### src/rtl/instruction_fetch_unit.sv
// Fetch stage: owns the PC, issues single outstanding word reads, buffers results.
// Define FETCH_PREFETCH_EN for a two-entry queue that prefetches one word ahead.
module instruction_fetch_unit #(
    parameter logic [15:0] RESET_ADDRESS = 16'h0000
) (
    input  logic        clock,
    input  logic        reset,
    output logic        memory_read_request,
    output logic [15:0] memory_address,
    input  logic        memory_read_valid,
    input  logic [15:0] memory_read_data,
    output logic        instruction_valid,
    input  logic        instruction_take,
    output logic [3:0]  instruction_operation,
    output logic [3:0]  instruction_destination,
    output logic [3:0]  instruction_operation_extra,
    output logic [3:0]  instruction_source,
    output logic [7:0]  instruction_immediate,
    output logic [15:0] instruction_address,
    input  logic        redirect,
    input  logic [15:0] redirect_address
);

`ifdef FETCH_PREFETCH_EN
    localparam logic [1:0] DEPTH = 2'd2;
`else
    localparam logic [1:0] DEPTH = 2'd1;
`endif

    logic [15:0] fetch_pc_q, fetch_pc_d;
    logic        outstanding_q, outstanding_d;
    logic        stale_q, stale_d;
    logic [1:0]  count_q, count_d;
    logic        req_q, req_d;
    logic [15:0] req_addr_q, req_addr_d;
    logic [15:0] head_word_q, head_word_d;
    logic [15:0] head_addr_q, head_addr_d;
`ifdef FETCH_PREFETCH_EN
    logic [15:0] tail_word_q, tail_word_d;
    logic [15:0] tail_addr_q, tail_addr_d;
`endif

    logic       pop;
    logic       returning;
    logic       push;
    logic       issue;
    logic [1:0] kept;

    assign pop       = instruction_take && (count_q != 2'd0);
    assign returning = memory_read_valid && outstanding_q;
    assign push      = returning && !stale_q;
    assign issue     = !outstanding_q && (count_q < DEPTH);
    assign kept      = count_q - {1'b0, pop};

    always_comb begin
        fetch_pc_d    = fetch_pc_q;
        outstanding_d = outstanding_q;
        stale_d       = stale_q;
        count_d       = count_q;
        req_d         = 1'b0;
        req_addr_d    = req_addr_q;
        head_word_d   = head_word_q;
        head_addr_d   = head_addr_q;
`ifdef FETCH_PREFETCH_EN
        tail_word_d   = tail_word_q;
        tail_addr_d   = tail_addr_q;
`endif
        if (redirect) begin
            // A read still in flight must be swallowed when it lands.
            count_d       = 2'd0;
            fetch_pc_d    = redirect_address;
            outstanding_d = outstanding_q && !memory_read_valid;
            stale_d       = outstanding_q && !memory_read_valid;
        end else begin
            if (returning) begin
                outstanding_d = 1'b0;
                stale_d       = 1'b0;
            end
            if (issue) begin
                req_d         = 1'b1;
                req_addr_d    = fetch_pc_q;
                fetch_pc_d    = fetch_pc_q + 16'd1;
                outstanding_d = 1'b1;
            end
`ifdef FETCH_PREFETCH_EN
            if (pop && (count_q == 2'd2)) begin
                head_word_d = tail_word_q;
                head_addr_d = tail_addr_q;
            end
            if (push) begin
                if (kept == 2'd0) begin
                    head_word_d = memory_read_data;
                    head_addr_d = req_addr_q;
                end else begin
                    tail_word_d = memory_read_data;
                    tail_addr_d = req_addr_q;
                end
            end
`else
            if (push) begin
                head_word_d = memory_read_data;
                head_addr_d = req_addr_q;
            end
`endif
            count_d = kept + {1'b0, push};
        end
    end

    always_ff @(posedge clock) begin
        if (reset) begin
            fetch_pc_q    <= RESET_ADDRESS;
            outstanding_q <= 1'b0;
            stale_q       <= 1'b0;
            count_q       <= 2'd0;
            req_q         <= 1'b0;
            req_addr_q    <= 16'h0000;
            head_word_q   <= 16'h0000;
            head_addr_q   <= 16'h0000;
`ifdef FETCH_PREFETCH_EN
            tail_word_q   <= 16'h0000;
            tail_addr_q   <= 16'h0000;
`endif
        end else begin
            fetch_pc_q    <= fetch_pc_d;
            outstanding_q <= outstanding_d;
            stale_q       <= stale_d;
            count_q       <= count_d;
            req_q         <= req_d;
            req_addr_q    <= req_addr_d;
            head_word_q   <= head_word_d;
            head_addr_q   <= head_addr_d;
`ifdef FETCH_PREFETCH_EN
            tail_word_q   <= tail_word_d;
            tail_addr_q   <= tail_addr_d;
`endif
        end
    end

    assign memory_read_request         = req_q;
    assign memory_address              = req_addr_q;
    assign instruction_valid           = (count_q != 2'd0);
    assign instruction_operation       = head_word_q[15:12];
    assign instruction_destination     = head_word_q[11:8];
    assign instruction_operation_extra = head_word_q[7:4];
    assign instruction_source          = head_word_q[3:0];
    assign instruction_immediate       = head_word_q[7:0];
    assign instruction_address         = head_addr_q;

endmodule

### config.mk
export PLATFORM = ihp-sg13g2
export DESIGN_NAME = instruction_fetch_unit
export DESIGN_NICKNAME = d
export VERILOG_FILES = /design/src/rtl/instruction_fetch_unit.sv
export SDC_FILE = /design/constraint.sdc
export NUM_CORES = 1
export LEC_CHECK = 0
export BUFFER_PORTS_ARGS = -buffer_cell sg13g2_buf_2
export CAP_MARGIN = 40
export CORE_AREA = 20 20 180 183
export DETAILED_ROUTE_END_ITERATION = 10
export DIE_AREA = 0 0 200 203
export PLACE_DENSITY_LB_ADDON = 0.1
export SYNTH_ARGS = -nofsm -noshare
export SYNTH_HDL_FRONTEND = slang
export SYNTH_SLANG_ARGS = --single-unit
### constraint.sdc
create_clock -name clock -period 1.9 [get_ports clock]
set_clock_uncertainty 0.15 [all_clocks]
set_input_delay 0.095 -clock clock [delete_from_list [all_inputs] [get_ports clock]]
set_output_delay 0.095 -clock clock [all_outputs]
set_load 0.02 [all_outputs]
==> flow_metrics.env, run 1 <==
export IMPL_hold_viol=0
export IMPL_p_leak_nw=1080
export IMPL_antenna_left=0
export IMPL_r2r_start="outstanding_q"
export IMPL_worst_slack_ps=451
export IMPL_final_max_slew_violation_count=0
export IMPL_overflow=0
export IMPL_synth_most_common_cell="nand2_1"
export IMPL_worst_slew_pin_slew_ps=275
export IMPL_violations="max-fanout violations"
export IMPL_ys_top_cells_by_count="109 x nand2_1, 69 x dfrbpq_1, 60 x a21oi_1, 28 x buf_1, 11 x inv_1"
export IMPL_timing_hold_ws_ps=143
export IMPL_syn_area_per_cell_um2=16.4
export IMPL_min_from="instruction_address[2]"
export IMPL_path_buf_inv=2
export IMPL_synth_ff_type="dfrbpq_1"
export IMPL_cpMaxStageDelayCell="nand3b_1"
export IMPL_crit_chain="nand3b_1, nor2_1, buf_1, buf_1, nand2_1, a21oi_1"
export IMPL_cts_clk_slew_worst_paths_ps=30
export IMPL_irDropWorstVdd_mv=14.9
export IMPL_path_class="register to register"
export IMPL_clockPowerShare_pct=43.9
export IMPL_cp_data_arrival_time_ps=1460
export IMPL_dp_slack_ps=424
export IMPL_dp_hpwl_mm=11.3
export IMPL_grt_start_max_net_pins=17
export IMPL_crit_path_frequent_cell="buf_1"
export IMPL_grt_pass1_vias=3177
export IMPL_num_io_pins=95
export IMPL_core_area_um2=25400
export IMPL_sequentialPowerShare_pct=50.1
export IMPL_worstHoldPathType="register to register"
export IMPL_powerDensity_nw_per_um2=467
export IMPL_die_width_um=200
export IMPL_p_comb_share_pct=6.0
export IMPL_antenna_found_initial=0
export IMPL_netlist_instances=369
export IMPL_cts_made_buffers=17
export IMPL_htreeDepth=4
export IMPL_timing_fmax_ghz=0.690
export IMPL_port_buffers=94
export IMPL_drtPass1Iterations=4
export IMPL_finalCritPeriodShare_pct=76.3
export IMPL_die_h_um=203
export IMPL_ys_seq_elements=69
export IMPL_setup_viol=0
export IMPL_cp_max_fo=8
export IMPL_cts_tree="built"
export IMPL_gp_congestion=0.492
export IMPL_ys_types=33
export IMPL_drcViolationCount=0
export IMPL_synth_warnings=1
export IMPL_routed_wl_mm=14.2
export IMPL_cp_required_ps=1910
export IMPL_ys_seq_area_share_pct=55.9
export IMPL_syn_area_um2=6050
export IMPL_num_vias=2984
export IMPL_num_tap_cells=0
export IMPL_cpLargestDelayFamily="simple AND/OR/NAND/NOR gates"
export IMPL_power_share_switching_pct=16.7
export IMPL_fp_dieArea_um2=40600
export IMPL_final_nets=625
export IMPL_post_synth_top_area_fraction_pct=55.9
export IMPL_first_iter_violations=91
export IMPL_vias_per_cell=5.00
export IMPL_grt_pass1_wl_mm=21.5
export IMPL_finalSetupTns_ps=0
export IMPL_switchingPower_uw=685
export IMPL_finalPower_mw=4.10
export IMPL_drive_gt1_share_pct=21.3
export IMPL_p_int_mw=3.42
export IMPL_clkLatencyLatePin_ps=290
export IMPL_worstSetupStartpoint="outstanding_q"
export IMPL_clock_sinks=69
export IMPL_fin_crit_ps=1450
export IMPL_synth_area_leaders="dfrbpq_1 56%, nand2_1 13%, a21oi_1 9.0%, buf_1 3.4%, nor4_2 1.8%"
export IMPL_grt_use_total_pct=4.76
export IMPL_slowest_delay_ps=280
export IMPL_setup_worst_path_end_class="register"
export IMPL_rsz0062_at_grt="no"
export IMPL_relSlewSlack_pct=89.0
export IMPL_cap_violations=0
export IMPL_synth_largest_area_cell="dfrbpq_1"
export IMPL_wl_per_cell_um=23.7
export IMPL_cts_root_buf="buf_8"
export IMPL_start_kind="register"
export IMPL_rows=42
export IMPL_cts_setup_buffers=0
export IMPL_drv_fanout=1
export IMPL_cts_resized=0
export IMPL_clock_path_buffers=2
export IMPL_area_growth_synth_to_final_pct=45.3
export IMPL_status="finished with violations"
export IMPL_diodes=0
export IMPL_start_util_pct=23.8
## kinds of logic (layout without fill, tap and decap cells)
group / count (synthesis) / in the layout / synth area share, %
AO/OA/AOI/OAI: 80 / 80 / 12.9
XOR/XNOR: 7 / 7 / 1.68
buffers and inverters: 42 / 202 / 5.04
flip-flops: 69 / 69 / 55.9
other: 1 / 69 / 0.120
AND/OR/NAND/NOR: 170 / 170 / 24.4
## cell type report
type,count,area (um2)
Clock buffer,17,749
Clock inverter,11,59.9
Fill cell,1694,16600
Inverter,11,59.9
Multi-Input combinational cell,257,2360
Sequential cell,69,3380
Tie cell,69,501
Timing Repair Buffer,163,1680
## layer usage
layer	GRT usage, %	vias to the layer above	wire length (um)
Metal1	-	1670	-
Metal2	10.7	1302	7190
Metal3	8.50	12	6930
Metal4	0	0	36
Metal5	0	-	0
## state kept, by name, indices dropped and copies added (netlist names)
| register | cells |
|---|---|
| instruction_address | 16 |
| memory_read_request | 1 |
| fetch_pc_q | 16 |
| count_q | 2 |
| outstanding_q | 1 |
| stale_q | 1 |
| memory_address | 16 |
| head_word_q | 16 |
## through the flow
stage / area (um2) / instances / util [%]
2_1_floorplan: 6540 / 437 / -
3_5_place_dp: 7390 / 533 / 29.1
5_1_grt: 8790 / 597 / 34.6
6_report: 8790 / 597 / 34.6
4_1_cts: 8790 / 597 / 34.6
3_3_place_gp: 7390 / 533 / 29.1
## what timing repair did
item | CTS | global route
endpoints found under the setup margin | 0 | 0
hold endpoints to repair | 40 | 0
hold buffers | 36 | 0
## final timing paths
path / endpoint / slack (ps) / cells after the start
worst min register to register: instruction_address[2] / 140 / 2
worst min-delay path: instruction_address[2] / 140 / 2
worst max-delay path: instruction_address[10] / 450 / 6
worst max register to register: instruction_address[10] / 450 / 6
## placed cells by master, fill, tap and decap left out, types with 5 or more instances in the layout
| cell type | synthesis | routed |
|---|---|---|
| a21oi_1 | 60 | 60 |
| or2_1 | 5 | 5 |
| and4_1 | 7 | 7 |
| buf_2 | 2 | 94 |
| buf_1 | 28 | 33 |
| nor4_2 | 5 | 5 |
| dfrbpq_1 | 69 | 69 |
| nor2_1 | 9 | 9 |
| tiehi | 1 | 69 |
| and2_1 | 5 | 5 |
| nand2_1 | 109 | 109 |
| o21ai_1 | 10 | 10 |
| nor3_1 | 9 | 9 |
| buf_16 | 0 | 16 |
| inv_1 | 11 | 22 |
| a21oi_2 | 6 | 6 |
| dlygate4sd3_1 | 0 | 36 |
## power by group through the flow
stage / logic, mW / registers (mW) / clock network (mW)
after global routing: 0.277 / 2.06 / 1.91
after detailed placement: 0.205 / 2.07 / 0
after floorplan: 0.109 / 2.08 / 0
after global placement: 0.205 / 2.07 / 0
after CTS: 0.251 / 2.06 / 1.85
final: 0.246 / 2.06 / 1.80
## tightest hold or removal path, stage by stage (launching register included)
cell      delay (ps)
dfrbpq_1         170
nand2_1           30
a21oi_1           50
Note: power is estimated with default switching activity, not from simulation.
==> run 2, diff against run 1 <==
Settings changed: ABC_AREA from default to 1, CORE_AREA 20 20 180 183 to 20 20 176 179, DIE_AREA 0 0 200 203 to 0 0 196 199.
Clock period 1.9 ns to 1.2 ns, I/O delays scaled along.
==> flow_metrics.env, run 2 <==
export IMPL_fin_crit_ps=1540
export IMPL_setup_viol=10
export IMPL_powerDensity_nw_per_um2=746
export IMPL_grt_pass1_vias=3322
export IMPL_area_growth_synth_to_final_pct=60.8
export IMPL_final_max_slew_violation_count=0
export IMPL_synth_warnings=1
export IMPL_status="finished with violations"
export IMPL_diodes=0
export IMPL_num_io_pins=95
export IMPL_start_kind="register"
export IMPL_cp_max_fo=4
export IMPL_path_class="register to register"
export IMPL_post_synth_top_area_fraction_pct=58.9
export IMPL_syn_area_per_cell_um2=16.2
export IMPL_regToRegSetupSlack_ps=-340
export IMPL_synth_area_leaders="dfrbpq_1 59%, o21ai_1 9.3%, a21oi_1 8.9%, inv_1 5.3%, buf_1 3.5%"
export IMPL_r2r_end="fetch_pc_q[15]"
export IMPL_worst_slew_pin_slew_ps=194
export IMPL_reg2reg_depth=12
export IMPL_overflow=0
export IMPL_first_iter_violations=97
export IMPL_ys_seq_elements=69
export IMPL_hold_viol=0
export IMPL_worst_slack_ps=-340
export IMPL_synth_largest_area_cell="dfrbpq_1"
export IMPL_final_nets=669
export IMPL_clock_sinks=69
export IMPL_cts_root_buf="buf_8"
export IMPL_fillers=1588
export IMPL_routed_wl_mm=13.9
export IMPL_whs_path_depth=6
export IMPL_r2r_start="fetch_pc_q[1]"
export IMPL_cts_made_buffers=17
export IMPL_cp_data_arrival_time_ps=1560
export IMPL_drcViolationCount=0
export IMPL_clock_path_buffers=2
export IMPL_cpLargestDelayFamily="simple AND/OR/NAND/NOR gates"
export IMPL_antenna_left=0
export IMPL_ys_top_cells_by_count="69 x dfrbpq_1, 59 x o21ai_1, 56 x a21oi_1, 56 x inv_1, 28 x buf_1"
export IMPL_crit_path_frequent_cell="nor3_2"
export IMPL_gp_congestion=0.533
export IMPL_rows=41
export IMPL_wl_per_cell_um=21.5
export IMPL_syn_area_um2=5740
export IMPL_port_buffers=94
export IMPL_min_from="instruction_take"
export IMPL_timing_fmax_ghz=0.649
export IMPL_violations="max-fanout violations, negative setup slack"
export IMPL_core_area_um2=24100
export IMPL_netlist_instances=354
export IMPL_die_width_um=196
export IMPL_min_to="count_q[1]"
export IMPL_drtPass1Iterations=4
export IMPL_drive_gt1_share_pct=25.0
export IMPL_num_tap_cells=0
export IMPL_rsz0062_at_grt="yes"
export IMPL_htreeDepth=4
export IMPL_synth_ff_type="dfrbpq_1"
export IMPL_finalCritPeriodShare_pct=128
export IMPL_finalSetupTns_ps=-1960
export IMPL_clkLatencyLatePin_ps=300
export IMPL_dp_hpwl_mm=10.7
export IMPL_cp_required_ps=1220
export IMPL_fp_dieArea_um2=39000
export IMPL_crit_chain="nand2_2, nor3_2, nand4_1, buf_2, nor3_2, nand3_1, nor3_2, buf_1, nand4_1, nand2_1, nor2b_1, nor2_1"
export IMPL_synth_most_common_cell="dfrbpq_1"
export IMPL_grt_pass1_wl_mm=21.2
export IMPL_vias_per_cell=4.78
export IMPL_mostFrequentLayoutCells="107 x buf_2, 69 x tiehi, 66 x dfrbpq_1"
export IMPL_cpMaxStageDelayCell="dfrbpq_1"
export IMPL_cts_clk_slew_worst_paths_ps=30
export IMPL_p_leak_nw=981
export IMPL_cts_tree="built"
export IMPL_slowest_delay_ps=180
export IMPL_path_buf_inv=2
export IMPL_num_vias=3084
export IMPL_cap_violations=0
export IMPL_grt_use_total_pct=4.91
export IMPL_drv_fanout=1
export IMPL_start_util_pct=23.8
export IMPL_die_h_um=199
export IMPL_irDropWorstVdd_mv=8.22
export IMPL_setup_worst_path_end_class="register"
export IMPL_ys_seq_area_share_pct=58.9
export IMPL_antenna_found_initial=0
export IMPL_relSlewSlack_pct=92.3
export IMPL_ys_types=23
export IMPL_dp_slack_ps=-315
export IMPL_grt_start_max_net_pins=17
export IMPL_worstHoldPathType="input port to register"
export IMPL_final_common_cell="buf_2"
==> run 2: cell count changes in the layout (fill, tap and decap cells not counted), moves of 6 or more <==
cell     previous run  this run
buf_1              33        64
inv_1              22        63
nand3_1             4        16
buf_4               0         6
buf_2              94       107
buf_8               1        10
nand2_1           109        14
a22oi_1             0        14
nor3_1              9         1
and4_1              7         0
a21oi_2             6         0
o21ai_1            10        59
==> run 2: stage by stage <==
step | area, um2 | hold WS, ps | std cells | power [mW] | util, %
after floorplan | 6250 | -2.11 | 422 | 3.61 | -
after global placement | 7500 | 111 | 560 | 3.86 | 31.1
after detailed placement | 7500 | 115 | 560 | 3.86 | 31.1
after CTS | 9000 | 3.70 | 634 | 6.93 | 37.3
after global routing | 9230 | 29.8 | 645 | 7.15 | 38.3
final | 9230 | 16.1 | 645 | 6.89 | 38.3
==> run 2: cell families (layout without fill, tap and decap cells) <==
kind of cell / count (synthesis) / count (layout) / share of synthesized area [%]
buffers and inverters: 86 / 309 / 9.10
XOR/XNOR: 3 / 3 / 0.759
AND/OR/NAND/NOR: 65 / 65 / 10.1
other: 1 / 69 / 0.126
AO/OA/AOI/OAI: 130 / 130 / 21.1
flip-flops: 69 / 69 / 58.9
==> run 2: metal layers <==
| metal | GRT usage, % | vias up | wire length [um] |
|---|---|---|---|
| Metal1 | - | 1737 | - |
| Metal5 | 0 | - | 0 |
| Metal3 | 8.51 | 10 | 6720 |
| Metal4 | 0 | 0 | 33 |
| Metal2 | 11.5 | 1337 | 7100 |
==> run 2: cell type report <==
cell class | count | area [um2] | share of cell area, %
clock buffers | 21 | 778 | 8.43
clock inverters | 11 | 59.9 | 0.649
inverters | 58 | 337 | 3.66
multi-input cells | 198 | 1860 | 20.1
flip-flops and latches | 69 | 3390 | 36.7
tie cells | 69 | 501 | 5.42
repair buffers | 219 | 2310 | 25.0
==> run 2: worst max path at each step <==
stage,startpoint,to,slack (ps),depth (start not counted)
4_1_cts,fetch_pc_q[1],fetch_pc_q[15],-300,11
3_3_place_gp,fetch_pc_q[1],fetch_pc_q[15],-300,10
2_1_floorplan,fetch_pc_q[0],fetch_pc_q[15],-320,10
5_1_grt,fetch_pc_q[1],fetch_pc_q[15],-470,11
6_report,fetch_pc_q[1],fetch_pc_q[15],-340,12
3_5_place_dp,fetch_pc_q[1],fetch_pc_q[15],-320,10
==> run 2: where the power goes <==
part           switching, mW  internal [mW]
Sequential            0.0559           3.28
Clock                  0.882           2.06
Combinational          0.316          0.299
==> run 2: worst reg2reg max path, stage by stage, from the launching register on <==
cell and delay, ps:
dfrbpq_1 180, nand2_2 60, nor3_2 100, nand4_1 100, buf_2 110, nor3_2 90
nand3_1 130, nor3_2 170, buf_1 100, nand4_1 80, nand2_1 50, nor2b_1 30
nor2_1 50
==> run 2: what timing repair did <==
action | CTS | global route
setup buffers | 20 | 12
resized for setup | 4 | 29
hold endpoints to repair | 43 | 12
setup endpoints to repair | 21 | 60
gates cloned | 0 | 0
pin swaps | 3 | 14
hold buffers | 37 | 1
==> run 3, diff against run 2 <==
Clock period 1.2 ns to 1.38 ns, I/O delays scaled along.
==> flow_metrics.env, run 3 (same netlist as run 2, synthesis figures left out) <==
export IMPL_diodes=0
export IMPL_port_buffers=94
export IMPL_worstHoldPathType="register to register"
export IMPL_drv_fanout=1
export IMPL_drive_gt1_share_pct=23.4
export IMPL_cp_data_arrival_time_ps=1540
export IMPL_die_h_um=199
export IMPL_timing_fmax_ghz=0.662
export IMPL_finalPower_mw=5.89
export IMPL_grt_pass1_vias=3249
export IMPL_cpLargestDelayFamily="simple AND/OR/NAND/NOR gates"
export IMPL_final_nets=639
export IMPL_num_vias=2937
export IMPL_grt_use_total_pct=4.91
export IMPL_violations="max-fanout violations, negative setup slack"
export IMPL_path_buf_inv=0
export IMPL_clkLatencyLatePin_ps=300
export IMPL_cp_required_ps=1410
export IMPL_die_width_um=196
export IMPL_timing_hold_ws_ps=133
export IMPL_placed_area_um2=7410
export IMPL_overflow=0
export IMPL_relSlewSlack_pct=92.4
export IMPL_start_kind="register"
export IMPL_slowest_delay_ps=180
export IMPL_fp_dieArea_um2=39000
export IMPL_cts_made_buffers=17
export IMPL_worst_slew_pin_slew_ps=191
export IMPL_cts_tree="built"
export IMPL_p_leak_nw=997
export IMPL_clock_path_buffers=2
export IMPL_antenna_left=0
export IMPL_htreeDepth=4
export IMPL_final_common_cell="buf_2"
export IMPL_dp_hpwl_mm=10.5
export IMPL_drcViolationCount=0
export IMPL_hold_viol=0
export IMPL_num_tap_cells=0
export IMPL_wl_per_cell_um=22.3
export IMPL_core_area_um2=24100
export IMPL_worst_slack_ps=-131
export IMPL_finalCritPeriodShare_pct=109
export IMPL_rsz0062_at_grt="yes"
export IMPL_cp_max_fo=4
export IMPL_area_growth_synth_to_final_pct=55.5
export IMPL_drtPass1Iterations=4
export IMPL_clock_sinks=69
export IMPL_grt_start_max_net_pins=17
export IMPL_start_util_pct=23.8
export IMPL_final_util_pct=37.0
export IMPL_crit_chain="nand2_2, nor3_2, nand4_1, nor3_2, nand3_1, nor3_2, nand3_1, nand2_1, nor2b_2, nor2_1"
export IMPL_irDropWorstVdd_mv=9.42
export IMPL_antenna_found_initial=0
export IMPL_first_iter_violations=69
export IMPL_gp_congestion=0.529
export IMPL_path_class="register to register"
export IMPL_fin_area_um2=8930
export IMPL_cts_root_buf="buf_8"
export IMPL_powerDensity_nw_per_um2=659
export IMPL_status="finished with violations"
export IMPL_routed_wl_mm=13.7
export IMPL_grt_pass1_wl_mm=21.3
export IMPL_cap_violations=0
export IMPL_num_io_pins=95
export IMPL_fin_crit_ps=1510
export IMPL_vias_per_cell=4.81
export IMPL_cts_clk_slew_worst_paths_ps=30
export IMPL_mostFrequentLayoutCells="99 x buf_2, 69 x tiehi, 68 x dfrbpq_1"
export IMPL_cpMaxStageDelayCell="dfrbpq_1"
export IMPL_crit_path_frequent_cell="nor3_2"
export IMPL_setup_worst_path_end_class="register"
export IMPL_setup_viol=4
export IMPL_final_max_slew_violation_count=0
export IMPL_dpl_cell_count=540
export IMPL_finalSetupTns_ps=-406
export IMPL_dp_slack_ps=-124
export IMPL_layout_cells_non_filler=611
export IMPL_rows=41
==> run 3: layout make-up <==
| cell class | count | area [um2] |
|---|---|---|
| multi-input combinational | 198 | 1850 |
| clock buffer | 17 | 749 |
| clock inverter | 11 | 59.9 |
| timing repair buffer | 189 | 2060 |
| inverter | 58 | 321 |
| tie | 69 | 501 |
| fill | 1605 | 15200 |
| sequential | 69 | 3380 |
==> run 3: where the power goes <==
| group | total [mW] | internal [mW] | switching [mW] |
|---|---|---|---|
| clock | 2.49 | 1.76 | 0.735 |
| sequential | 2.90 | 2.85 | 0.0499 |
| combinational | 0.493 | 0.232 | 0.261 |
==> run 3: final timing paths <==
check	from	endpoint	cells past startpoint	slack (ps)
worst max-delay path	fetch_pc_q[1]	fetch_pc_q[15]	10	-130
worst max register to register	fetch_pc_q[1]	fetch_pc_q[15]	10	-130
worst min register to register	instruction_address[2]	instruction_address[2]	2	130
worst min-delay path	instruction_address[2]	instruction_address[2]	2	130
==> run 3: worst register-to-register path, stage by stage, from the launching register on <==
cell and delay, ps:
dfrbpq_1 180, nand2_2 60, nor3_2 100, nand4_1 180
nor3_2 110, nand3_1 120, nor3_2 170, nand3_1 130
nand2_1 50, nor2b_2 100, nor2_1 30
==> run 3: what timing repair did <==
| item | CTS | global route |
|---|---|---|
| setup buffers | 11 | 1 |
| hold buffers | 41 | 0 |
| endpoints found under the hold margin | 40 | 0 |
| setup endpoints to repair | 4 | 11 |
| pin swaps | 1 | 1 |
| cloned | 0 | 0 |
| resized for setup | 2 | 5 |
==> run 3: metal layers <==
metal	GRT usage, %	routed length, um	vias up
Metal1	-	-	1678
Metal2	11.9	7180	1256
Metal3	8.21	6460	3
Metal4	0	11	0
Metal5	0	0	-
